File: config.mk
export PLATFORM = ihp-sg13g2
export DESIGN_NAME = pool_engine
export DESIGN_NICKNAME = d
export VERILOG_FILES = /design/src/rtl/pool_engine.sv
export SDC_FILE = /design/constraint.sdc
export NUM_CORES = 1
export LEC_CHECK = 0
export BUFFER_PORTS_ARGS = -buffer_cell sg13g2_buf_2
export CAP_MARGIN = 20
export CELL_PAD_IN_SITES_DETAIL_PLACEMENT = 0
export CELL_PAD_IN_SITES_GLOBAL_PLACEMENT = 2
export CORE_MARGIN = 20
export CORE_UTILIZATION = 38
export CTS_CLUSTER_DIAMETER = 80
export DETAILED_ROUTE_END_ITERATION = 10
export PLACE_DENSITY_LB_ADDON = 0.3
export RECOVER_POWER = 100
export SYNTH_ARGS = -nofsm -noshare
export SYNTH_HDL_FRONTEND = slang
export SYNTH_SLANG_ARGS = --single-unit
File: constraint.sdc
create_clock -name clk -period 2.3 [get_ports clk]
set_input_delay 0.46 -clock clk [delete_from_list [all_inputs] [get_ports clk]]
set_output_delay 0.46 -clock clk [all_outputs]
set_load 0.005 [all_outputs]
File: src/rtl/pool_engine.sv
// rtl/pool_engine.sv - 2x2 stride-2 max/average pooling engine between BRAM feature maps
//
// Walks every channel of an IN_H x IN_W x CHANNELS map held in a 1-cycle-latency
// input BRAM. Each non-overlapping 2x2 window is reduced by signed max or
// floor-average, with optional ReLU, and written to the result BRAM.
//
// Ports:
//   clk, rst            clock and synchronous active-high reset
//   pool_en             start request, sampled only while idle
//   mode                0 = max, 1 = average (captured at start)
//   relu_en             clamp negative results to 0 (captured at start)
//   in_rd_en/in_addr    input BRAM read port; in_data valid one cycle later
//   out_wr_en/out_addr/out_data  result BRAM write port
//   busy                high from the first read through the finish cycle
//   pool_finish         one-cycle completion pulse
module pool_engine #(
    parameter int DATA_SIZE = 16,
    parameter int IN_H      = 28,
    parameter int IN_W      = 28,
    parameter int CHANNELS  = 6,
    parameter int ADDR_W    = 16
) (
    input  logic                 clk,
    input  logic                 rst,
    input  logic                 pool_en,
    input  logic                 mode,
    input  logic                 relu_en,
    output logic                 in_rd_en,
    output logic [ADDR_W-1:0]    in_addr,
    input  logic [DATA_SIZE-1:0] in_data,
    output logic                 out_wr_en,
    output logic [ADDR_W-1:0]    out_addr,
    output logic [DATA_SIZE-1:0] out_data,
    output logic                 busy,
    output logic                 pool_finish
);

    localparam int OH    = IN_H / 2;
    localparam int OW    = IN_W / 2;
    localparam int NWIN  = CHANNELS * OH * OW;
    localparam int SUM_W = DATA_SIZE + 2;

    localparam logic [ADDR_W-1:0] LAST_WIN  = ADDR_W'(NWIN - 1);
    localparam logic [ADDR_W-1:0] OCOL_LAST = ADDR_W'(OW - 1);
    localparam logic [ADDR_W-1:0] ROW_W     = ADDR_W'(IN_W);
    localparam logic [ADDR_W-1:0] ROW_SKIP  = ADDR_W'(IN_W + 2);
    localparam logic [ADDR_W-1:0] COL_STEP  = ADDR_W'(2);
    localparam logic [ADDR_W-1:0] ONE       = ADDR_W'(1);

    generate
        if ((IN_H % 2) != 0 || (IN_W % 2) != 0) begin : g_odd_dims
            $error("pool_engine: IN_H and IN_W must both be even");
        end
    endgenerate

    typedef enum logic [2:0] {
        S_IDLE, S_RD0, S_RD1, S_RD2, S_RD3, S_WAIT, S_WR, S_DONE
    } state_t;

    state_t r_state;
    state_t w_next;

    logic                        r_mode;
    logic                        r_relu;
    logic [ADDR_W-1:0]           r_base;      // top-left input address of current window
    logic [ADDR_W-1:0]           r_out_addr;  // output address == window index
    logic [ADDR_W-1:0]           r_ocol;
    logic signed [DATA_SIZE-1:0] r_max;
    logic signed [SUM_W-1:0]     r_sum;

    logic                        w_start;
    logic                        w_last_win;
    logic signed [DATA_SIZE-1:0] w_sample;
    logic signed [SUM_W-1:0]     w_sample_ext;
    logic signed [DATA_SIZE-1:0] w_avg;
    logic signed [DATA_SIZE-1:0] w_pooled;
    logic signed [DATA_SIZE-1:0] w_result;
    logic                        w_unused_sum_lsbs;

    assign w_start      = (r_state == S_IDLE) && pool_en;
    assign w_last_win   = (r_out_addr == LAST_WIN);
    assign w_sample     = $signed(in_data);
    assign w_sample_ext = {{2{w_sample[DATA_SIZE-1]}}, w_sample};

    // Dropping the two LSBs of the 18-bit sum is the arithmetic shift by 2
    // (floor toward -inf); the remaining bits always fit in DATA_SIZE.
    assign w_avg             = r_sum[SUM_W-1:2];
    assign w_unused_sum_lsbs = ^r_sum[1:0];
    assign w_pooled          = r_mode ? w_avg : r_max;
    assign w_result          = (r_relu && w_pooled[DATA_SIZE-1]) ? '0 : w_pooled;

    // State register
    always_ff @(posedge clk) begin
        if (rst) begin
            r_state <= S_IDLE;
        end else begin
            r_state <= w_next;
        end
    end

    // Next-state logic
    always_comb begin
        w_next = r_state;
        case (r_state)
            S_IDLE:  if (pool_en) w_next = S_RD0;
            S_RD0:   w_next = S_RD1;
            S_RD1:   w_next = S_RD2;
            S_RD2:   w_next = S_RD3;
            S_RD3:   w_next = S_WAIT;
            S_WAIT:  w_next = S_WR;
            S_WR:    w_next = w_last_win ? S_DONE : S_RD0;
            S_DONE:  w_next = S_IDLE;
            default: w_next = S_IDLE;
        endcase
    end

    // Datapath: configuration latch, window accumulators, address counters
    always_ff @(posedge clk) begin
        if (rst) begin
            r_mode     <= 1'b0;
            r_relu     <= 1'b0;
            r_base     <= '0;
            r_out_addr <= '0;
            r_ocol     <= '0;
            r_max      <= '0;
            r_sum      <= '0;
        end else begin
            if (w_start) begin
                r_mode     <= mode;
                r_relu     <= relu_en;
                r_base     <= '0;
                r_out_addr <= '0;
                r_ocol     <= '0;
            end

            // Data lags the read by one state: RD1 carries the first sample,
            // WAIT carries the fourth.
            if (r_state == S_RD1) begin
                r_max <= w_sample;
                r_sum <= w_sample_ext;
            end else if (r_state inside {S_RD2, S_RD3, S_WAIT}) begin
                if (w_sample > r_max) begin
                    r_max <= w_sample;
                end
                r_sum <= r_sum + w_sample_ext;
            end

            // Past the last column the base skips the odd row below, which
            // also lands exactly on the next channel after its last row pair.
            if (r_state == S_WR) begin
                r_out_addr <= r_out_addr + ONE;
                if (r_ocol == OCOL_LAST) begin
                    r_ocol <= '0;
                    r_base <= r_base + ROW_SKIP;
                end else begin
                    r_ocol <= r_ocol + ONE;
                    r_base <= r_base + COL_STEP;
                end
            end
        end
    end

    // Output logic
    always_comb begin
        in_rd_en    = 1'b0;
        in_addr     = '0;
        out_wr_en   = 1'b0;
        out_addr    = '0;
        out_data    = '0;
        busy        = (r_state != S_IDLE);
        pool_finish = 1'b0;
        case (r_state)
            S_RD0: begin
                in_rd_en = 1'b1;
                in_addr  = r_base;
            end
            S_RD1: begin
                in_rd_en = 1'b1;
                in_addr  = r_base + ONE;
            end
            S_RD2: begin
                in_rd_en = 1'b1;
                in_addr  = r_base + ROW_W;
            end
            S_RD3: begin
                in_rd_en = 1'b1;
                in_addr  = r_base + ROW_W + ONE;
            end
            S_WR: begin
                out_wr_en = 1'b1;
                out_addr  = r_out_addr;
                out_data  = w_result;
            end
            S_DONE: begin
                pool_finish = 1'b1;
            end
            default: ;
        endcase
    end

endmodule

==> summary.md, run 1 <==
| Metric | Value |
|---|---|
| Clock share of power | `0.378` |
| Cell taking the most area after synthesis | `dfrbpq_1` |
| GP Congestion | `0.4943` |
| Fillers | `2213` |
| Share of cells above drive strength 1 | `0.03423` |
| Routed vias/inst | `slightly below 6` |
| Metal4 wire length | `690 microns` |
| PwrDens | `283.2 nW/um^2` |
| Clock sink total | `86` |
| Failing checks | `fanout limit` |
| Post-synthesis xor/xnor area fraction | `0.03817` |
| Crit Path Class | `reg2out` |
| Area of the multi-input gates | `7873 sq um` |
| Simple-gate share of the synthesized area | `0.3256` |
| Setup violations, final | `0` |
| Full die area | `just over 50000 sq um` |
| Hpwl dp | `23940 microns` |
| Critical Path Sink Type | `primary output` |
| Top delay family on crit path | `simple AND/OR/NAND/NOR gates` |
| Hold Slack | `approximately 300 ps` |
| FF+latch area | `around 4200 sq um` |
| Synth Instances | `1065` |
| Die height | `227.2 microns` |
| Final setup skew | `13.05 ps` |
| Crit path time final | `2093 ps` |
| Slew @ Worst Pin | `506.0 ps` |
| Setup crit start kind | `flop` |
| Hold Violations, Final | `0` |
| CP Data Arrival Time | `1630 ps` |
| Post-synth cell types | `35` |
| RSZ-0062 raised after global routing | `false` |
| First-pass GRT wire length | `about 48000 microns` |
| Vias in the first global route | `7169` |
| Multiplexer share of the synthesized area | `0.03558` |
| Total wire length | `approximately 30000 microns` |
| Maximum vdd drop | `0.004636 V` |
| Crit-path slowest cell | `dfrbpq_1` |
| Max Clk Rate | `roughly 0.48 GHz` |
| Metal3 Routed Length | `13210 microns` |
| Clock root buffer master | `buf_8` |
| CP Data Required Time | `approximately 1800 ps` |
| Maximum number of pins on one net before global-route repair | `17` |
| DRC | `0` |
| Cts bufs inserted | `17` |
| Largest stage delay, worst path | `roughly 280 ps` |
| P&R area growth vs syn | `12.42%` |
| DRT iter0 DRCs | `397` |
| Max-slew violation count | `0` |
| Sequential share of the synthesized area | `0.3165` |
| Leakage | `1219 nW` |
| Critical Path Most Common Cell | `nand3_1` |
| # port buffers | `slightly above 70` |
| Antenna violations before repair | `0` |
| Post-synthesis instance area | `13310 sq um` |
| Pre-antenna DRT Iters | `5` |
| ANT nets after route | `0` |
| Die span in x | `roughly 230 microns` |
| Buf/Inv on CP | `1` |
| Avg Inst Size Synth | `12.50 sq um` |
| CTS max path bufs | `2` |
| # diodes | `0` |
| Type of the most critical hold path | `reg2reg` |
| Initial core utilization | `0.3929` |
| Final nets | `1240` |
| Core outline area | `33880 sq um` |
| Metal2 Wirelength | `16640 microns` |
| TritonCTS clock tree | `done` |
| Total negative slack | `0 ps` |
| Switching share of power | `0.2156` |
| Total grt overflow | `0` |
| Clk slew on worst S/H paths | `30 ps` |
| Tot GR Track Use | `0.07886` |
| Crit path cell chain | `nand3_1 > nor3_1 > nor2b_2 > nand3_1 > xnor2_1 > a22oi_1 > o21ai_1 > buf_1` |
| H-tree depth | `4` |
| Pins over their fanout limit | `1` |
| Combinational Power Share | `0.122` |
| Cell Rows | `48` |
| P_sw | `0.0009137 W` |
| Synth area leaders | `dfrbpq_1 32%, a21oi_1 7.4%, nor2_1 6.5%` |
| Largest family of logic cells by synthesized area | `simple AND/OR/NAND/NOR gates` |
| Rel. slew slack | `0.7982` |
| Pint | `between 0.003 and 0.004 W` |
| Critical Path Fanout Max | `7` |
| Synth Register Bits | `86` |
| Syn. warnings | `1` |
| # Taps | `0` |
| I/O pin cnt | `73` |
| Clock Latency Late Sink | `310 ps` |
| Status | `complete, but fails checks` |
| Final Cycle Share | `0.9100` |
| Drt wl/cell | `24.90 microns` |
| Max Cap Viol | `0` |
| Compound-Gate Fraction of Synth Area | `0.1945` |
| Sequential share of power | `0.501` |
| Routed via count | `7314` |
| Post-synth top area share | `0.3165` |
==> routing by layer <==
metal | share of wire | up-vias | track usage
Metal2 | 0.54 | 3267 | 0.1993
Metal5 | 0.00026 | - | 0
Metal1 | - | 3921 | -
Metal3 | 0.43 | 123 | 0.1238
Metal4 | 0.023 | 3 | 0.0006833
==> stage by stage <==
step	utilization	setup WS, ps	cell area (sq um)	cells	power, W
finish	0.4417	207.0	14970	1227	0.004238
global route	0.4417	17.43	14970	1227	0.004401
CTS	0.4452	84.80	15080	1225	0.004276
detailed placement	0.4214	59.14	14280	1198	0.002662
global placement	0.4214	113.4	14280	1198	0.002663
floorplan	-	273.2	13930	1150	0.002513
==> power by group through the flow <==
stage                     combinational [W]  clock (W)  sequential, W
final                              0.000516    0.00160        0.00212
after global routing               0.000583    0.00169        0.00213
after CTS                          0.000523    0.00163        0.00212
after detailed placement           0.000521          0        0.00214
after global placement             0.000522          0        0.00214
after floorplan                    0.000398          0        0.00212
==> timing repair <==
| item | 4_1_cts | 5_1_grt |
|---|---|---|
| setup buffers | 0 | 2 |
| endpoints found under the setup margin | 0 | 4 |
| hold buffers | 0 | 0 |
| resized for setup | 0 | 3 |
==> layout make-up <==
cell class                      instances  share of cell area
Multi-Input combinational cell        823              0.5261
Sequential cell                        86              0.2815
Timing Repair Buffer                  163             0.08160
Clock buffer                           17             0.05007
Tie cell                               86             0.04171
Inverter                               42             0.01540
Clock inverter                         10            0.003637
==> synth_stat cells (all sizes together) <==
master,instances
nor2,122
buf,113
a21oi,111
nand2,96
dfrbpq,86
o21ai,82
nand3,50
nand2b,46
nor3,46
a22oi,42
inv,42
nor2b,37
xnor2,30
and2,27
mux2,24
or2,19
nor4,17
a21o,14
nand3b,14
nand4,14
a221oi,13
and3,10
xor2,5
or3,2
and4,1
mux4,1
tiehi,1
==> layout by cell type, fill, tap and decap left out, drive strengths merged, types with 14 or more instances in the layout <==
| master | instances |
|---|---|
| xnor2 | 30 |
| nand4 | 14 |
| inv | 52 |
| nor4 | 17 |
| o21ai | 82 |
| a21oi | 111 |
| nor3 | 46 |
| mux2 | 24 |
| dfrbpq | 86 |
| nand2b | 46 |
| a22oi | 42 |
| and2 | 27 |
| a21o | 14 |
| nand3b | 14 |
| or2 | 19 |
| nand2 | 96 |
| nor2 | 122 |
| buf | 180 |
| nand3 | 50 |
| nor2b | 37 |
| tiehi | 86 |
==> worst paths after layout <==
check	start	depth (start not counted)	slack (ps)	endpoint
worst max-delay path	r_base[8]$_SDFFE_PP0P_	8	210	in_addr[15]
worst min-delay path	r_state[0]$_SDFFE_PP0P_	1	300	r_state[0]$_SDFFE_PP0P_
worst max register to register	r_ocol[12]$_SDFFE_PP0P_	9	330	r_base[15]$_SDFFE_PP0P_
worst min register to register	r_state[0]$_SDFFE_PP0P_	1	300	r_state[0]$_SDFFE_PP0P_
==> state kept, by name, indices dropped and copies added (netlist names) <==
| name | count |
|---|---|
| r_base | 15 |
| r_max | 16 |
| r_mode | 1 |
| r_ocol | 16 |
| r_out_addr | 16 |
| r_relu | 1 |
| r_state | 3 |
| r_sum | 18 |
==> logic make-up after synthesis <==
group,Yosys count
flops,86
other cells,1
compound gates,262
buf+inv,155
xor+xnor,35
mux,25
simple gates,501
Note: power is estimated with default switching activity, not from simulation.
==> inputs of run 2 (changes only) <==
- RECOVER_POWER: 100 -> not set
==> run 2 against run 1 <==
  * The run still ends with fanout limit unresolved
  * Global-route usage is the same
  * Die area is the same
  * Worst hold slack is essentially flat
==> summary.md, run 2 (synthesis gave the netlist of run 1 again) <==
| Metric | Value |
|---|---|
| Status | `complete, but fails checks` |
| Failing checks | `fanout limit` |
| Critical Path Sink Type | `primary output` |
| Crit path cell chain | `buf_1 > inv_2 > nor2_1 > buf_1 > a22oi_1 > nor2b_1 > nand3_1 > a21oi_1 > buf_2` |
| Leakage | `1219 nW` |
| ANT nets after route | `0` |
| Critical Path Most Common Cell | `buf_1` |
| Hold Violations, Final | `0` |
| Setup slack, reg-to-reg | `400 ps` |
| Routed via count | `7316` |
| Clock root buffer master | `buf_8` |
| Crit path from | `r_state[0]$_SDFFE_PP0P_` |
| Cts bufs inserted | `17` |
| Type of the most critical hold path | `reg2reg` |
| RSZ-0062 raised after global routing | `false` |
| Drt wl/cell | `24.90 microns` |
| Cts hold-fix bufs | `0` |
| DRT iter0 DRCs | `404` |
| Max Clk Rate | `roughly 0.48 GHz` |
| Setup crit start kind | `flop` |
| Rel. slew slack | `0.8279` |
| Reg2reg start | `r_sum[0]$_SDFFE_PP0P_` |
| H-tree depth | `4` |
| Total negative slack | `0 ps` |
| Final Cycle Share | `0.9124` |
| Area of the multi-input gates | `7918 sq um` |
| Die span in x | `227.2 microns` |
| Setup violations, final | `0` |
| Total grt overflow | `0` |
| Worst R2R Path Depth | `11` |
| # diodes | `0` |
| Largest stage delay, worst path | `approximately 210 ps` |
| Critical Path Fanout Max | `8` |
| Share of cells above drive strength 1 | `0.08476` |
| Vias in the first global route | `between 7000 and 8000` |
| Crit-path slowest cell | `dfrbpq_1` |
| Crit path time final | `2099 ps` |
| Clock sink total | `86` |
| Final setup skew | `11.99 ps` |
| Tot GR Track Use | `0.07886` |
| Routed vias/inst | `between 5 and 6` |
| Overall power | `approximately 0.0042 W` |
| CP Data Required Time | `1840 ps` |
| I/O pin cnt | `73` |
| Total wire length | `30550 microns` |
| Maximum number of pins on one net before global-route repair | `17` |
| Most common cell after layout, fill and taps aside | `nor2_1` |
| Maximum vdd drop | `roughly 0.0046 V` |
| Metal4 wire length | `753 microns` |
| Reg with most FFs | `r_sum` |
| # Taps | `0` |
| TritonCTS clock tree | `done` |
| Hpwl dp | `23940 microns` |
| Clk slew on worst S/H paths | `30 ps` |
| Pins over their fanout limit | `1` |
| Final nets | `between 1000 and 1500` |
| Antenna violations before repair | `0` |
| Max-slew violation count | `0` |
| DRC | `0` |
| Core outline area | `roughly 34000 sq um` |
| Crit path to | `in_addr[12]` |
| Slew @ Worst Pin | `431.4 ps` |
| # port buffers | `72` |
| Cell Rows | `48` |
| Initial core utilization | `0.3929` |
| Pre-antenna DRT Iters | `4` |
| GP Congestion | `between 0.4 and 0.5` |
| Most frequent cells in the layout | `120 x nor2_1, 108 x a21oi_1, 96 x nand2_1` |
| Metal3 Routed Length | `about 13000 microns` |
| Full die area | `51610 sq um` |
| CTS max path bufs | `2` |
| CP Data Arrival Time | `approximately 1600 ps` |
| First-pass GRT wire length | `47690 microns` |
| Clock Latency Late Sink | `310 ps` |
| Number of flip-flops in the largest register | `18` |
| Die height | `~230 microns` |
| Crit Path Class | `reg2out` |
| Fillers | `approximately 2200` |
| FF+latch area | `4213 sq um` |
| Worst r2r dst | `r_sum[11]$_SDFFE_PP0P_` |
| Max Cap Viol | `0` |
| Metal2 Wirelength | `approximately 17000 microns` |
| P&R area growth vs syn | `13.49%` |
| PwrDens | `approximately 280 nW/um^2` |
==> run 2: changes by cell type in the layout (fill, tap and decap cells not counted) <==
| cell | delta |
|---|---|
| a21oi_1 | -3 |
| a21oi_2 | +3 |
| buf_1 | -54 |
| buf_2 | +54 |
| nor2_1 | -2 |
| nor2_2 | +2 |
| nor3_1 | -3 |
| nor3_2 | +3 |
==> run 2: worst min path at each step <==
stage	startpoint	endpoint	cells past startpoint
2_1_floorplan	r_relu$_SDFFE_PP0P_	r_relu$_SDFFE_PP0P_	2
3_3_place_gp	r_state[0]$_SDFFE_PP0P_	r_state[0]$_SDFFE_PP0P_	1
3_5_place_dp	r_state[0]$_SDFFE_PP0P_	r_state[0]$_SDFFE_PP0P_	1
4_1_cts	r_state[0]$_SDFFE_PP0P_	r_state[0]$_SDFFE_PP0P_	1
5_1_grt	relu_en	r_relu$_SDFFE_PP0P_	3
6_report	r_state[0]$_SDFFE_PP0P_	r_state[0]$_SDFFE_PP0P_	1
==> run 2: cell type report <==
class,count,area share
multi-input cells,823,0.5241
tie cells,86,0.04131
clock buffers,17,0.04960
inverters,42,0.01525
flip-flops and latches,86,0.2789
repair buffers,163,0.08731
clock inverters,10,0.003603
==> run 2: power by group <==
| group | switching, W | internal (W) | total [W] |
|---|---|---|---|
| Combinational | 0.000333 | 0.000188 | 0.000521 |
| Sequential | 0.0000371 | 0.00208 | 0.00212 |
| Clock | 0.000544 | 0.00105 | 0.00160 |
==> run 2: worst max-delay path, delay by kind of cell, from the launching register on <==
family,cells,cell delay [ps]
AOI/OAI and AO/OA,2,230
and+or+nand+nor,3,310
buffers and inverters,4,590
DFF,1,210
==> run 2: per-layer routing <==
metal | global-route usage | vias to the layer above | part of all wire
Metal1 | - | 3923 | -
Metal2 | 0.1993 | 3267 | 0.54
Metal3 | 0.1238 | 123 | 0.43
Metal4 | 0.0006833 | 3 | 0.025
Metal5 | 0 | - | 0.0010
==> run 2: per-stage QoR <==
step           worst slack, ps  hold WS, ps    util  instance area, sq um  instances
3_5_place_dp             59.14        293.8  0.4214                 14280       1198
6_report                 201.5        298.0  0.4460                 15110       1227
4_1_cts                  84.80        301.1  0.4452                 15080       1225
2_1_floorplan            273.2        277.3       -                 13930       1150
3_3_place_gp             113.4        288.8  0.4214                 14280       1198
5_1_grt                  24.23        317.8  0.4460                 15110       1227
==> run 2: repair_timing <==
action | 4_1_cts | 5_1_grt
setup buffers | 0 | 2
gates resized for setup | 0 | 3
endpoints found under the setup margin | 0 | 4
==> inputs of run 3 (changes only) <==
- clock period: 2.3 -> 2.2 ns (I/O delays scaled with it)
==> run 3 against run 2 <==
  * The flow still finishes with violations (fanout limit)
  * First-iteration DRC count shrank 21%
  * Non-clock buffer count grew 16
  * Register-to-register slack lost 120 ps
  * Sequential power grew 5%
  * Largest power group unchanged
  * Clock power grew 4%
  * Routed wire length grew 2.5%
  * Critical path depth shrank 2
  * Sequential share of layout area shrank 0.28 points
  * Die area is the same
  * Count of clock-buffer cells in the layout is the same
  * Combinational power grew 8.1%
==> summary.md, run 3 (synthesis gave the netlist of run 1 again) <==
| Metric | Value |
|---|---|
| Status | `complete, but fails checks` |
| Failing checks | `fanout limit` |
| Rel. slew slack | `0.8704` |
| TritonCTS clock tree | `done` |
| Crit path time final | `between 2000 and 2500 ps` |
| Maximum vdd drop | `0.008502 V` |
| Max Clk Rate | `0.4799 GHz` |
| Share of cells above drive strength 1 | `0.09010` |
| DRT iter0 DRCs | `320` |
| Vias in the first global route | `7413` |
| Critical Path Fanout Max | `7` |
| Most common cell after layout, fill and taps aside | `nor2_1` |
| Drt wl/cell | `25.18 microns` |
| Core outline area | `33880 sq um` |
| Final nets | `1256` |
| Max-slew violation count | `0` |
| Die span in x | `about 230 microns` |
| Placed Instance Area | `14410 sq um` |
| Clock Latency Late Sink | `300 ps` |
| # diodes | `0` |
| Crit Path Class | `reg2out` |
| Full die area | `51610 sq um` |
| CP Data Required Time | `between 1500 and 2000 ps` |
| Final setup margin | `approximately 120 ps` |
| Hpwl dp | `between 20000 and 25000 microns` |
| CP Data Arrival Time | `between 1500 and 2000 ps` |
| Tot GR Track Use | `0.08134` |
| First-pass GRT wire length | `a little under 50000 microns` |
| PwrDens | `between 200 and 300 nW/um^2` |
| Leakage | `1201 nW` |
| DP Cell Count | `1213` |
| P&R area growth vs syn | `14.67%` |
| Cts hold-fix bufs | `0` |
| Initial core utilization | `0.3929` |
| ANT nets after route | `0` |
| Final Cycle Share | `0.9471` |
| Post-Layout Cell Count | `approximately 1200` |
| GP Congestion | `0.4910` |
| Antenna violations before repair | `0` |
| DRC | `0` |
| Pre-antenna DRT Iters | `5` |
| H-tree depth | `4` |
| Slew @ Worst Pin | `about 320 ps` |
| Total grt overflow | `0` |
| Final setup skew | `~5.4 ps` |
| Worst R2R Path Depth | `11` |
| Cell Rows | `48` |
| Final Instance Area | `15260 sq um` |
| Clock root buffer master | `buf_8` |
| Pins over their fanout limit | `1` |
| Hold Violations, Final | `0` |
| Routed vias/inst | `5.940` |
| Max Cap Viol | `0` |
| Hold-critical path depth | `2` |
| Routed via count | `7384` |
| Maximum number of pins on one net before global-route repair | `17` |
| Metal3 Routed Length | `around 14000 microns` |
| CTS max path bufs | `2` |
| Total wire length | `31300 microns` |
| # Taps | `0` |
| Critical Path Sink Type | `primary output` |
| Reg with most FFs | `r_sum` |
| Type of the most critical hold path | `reg2reg` |
| # port buffers | `72` |
| Number of flip-flops in the largest register | `18` |
| Metal2 Wirelength | `16880 microns` |
| Clk slew on worst S/H paths | `30 ps` |
| Setup crit start kind | `flop` |
| Cts bufs inserted | `17` |
| Setup violations, final | `0` |
| I/O pin cnt | `73` |
| Total negative slack | `0 ps` |
| Clock sink total | `86` |
| Pre-CTS setup slack | `78.11 ps` |
| Metal4 wire length | `approximately 830 microns` |
| Overall power | `0.004447 W` |
| Most frequent cells in the layout | `120 x nor2_1, 108 x a21oi_1, 98 x buf_1` |
| Die height | `227.2 microns` |
-- run 3: cell types whose count changed in the layout (fill, tap and decap cells not counted), sizes merged --
cell	previous run	this run
buf	180	196
-- run 3: through the flow --
step	hold WS (ps)	util
3_5_place_dp	296.6	0.4253
2_1_floorplan	277.3	-
3_3_place_gp	292.0	0.4253
4_1_cts	304.7	0.4491
5_1_grt	317.4	0.4506
6_report	301.9	0.4506
-- run 3: area by class of cell --
class                   count  area, sq um
fillers                  2210        18610
multi-input cells         823         7927
flip-flops and latches     86         4213
repair buffers            179         1466
clock buffers              17        749.3
tie cells                  86        624.2
inverters                  42        230.4
clock inverters            10        54.43
-- run 3: repair_timing --
item,4_1_cts,5_1_grt
setup endpoints to repair,0,9
gates resized for setup,0,5
setup buffers,0,3
endpoints found under the hold margin,0,0
-- run 3: final timing paths --
| path | from | endpoint | slack (ps) |
|---|---|---|---|
| setup / recovery | r_base[8]$_SDFFE_PP0P_ | in_addr[12] | 120 |
| setup reg to reg | r_sum[2]$_SDFFE_PP0P_ | r_sum[11]$_SDFFE_PP0P_ | 280 |
| hold reg to reg | r_relu$_SDFFE_PP0P_ | r_relu$_SDFFE_PP0P_ | 300 |
| hold / removal | r_relu$_SDFFE_PP0P_ | r_relu$_SDFFE_PP0P_ | 300 |
-- run 3: routing by layer --
metal / up-vias / share of wire / global-route usage
Metal1: 3959 / - / -
Metal2: 3289 / 0.54 / 0.2048
Metal3: 136 / 0.43 / 0.1283
Metal4: 0 / 0.027 / 0.0006833
Metal5: - / 0 / 0
-- run 3: power breakdown --
group	switching, W	internal (W)
clock network	0.000564	0.00110
registers	0.0000371	0.00218
logic	0.000357	0.000206
total	0.000958	0.00349
-- run 3: critical path: stages, from the launching register on --
cell and delay [ps]:
dfrbpq_1 280, nand3_1 180, nor3_1 180, buf_1 210, nor2b_1 170, nand3_1 100
a21oi_1 130, buf_2 110
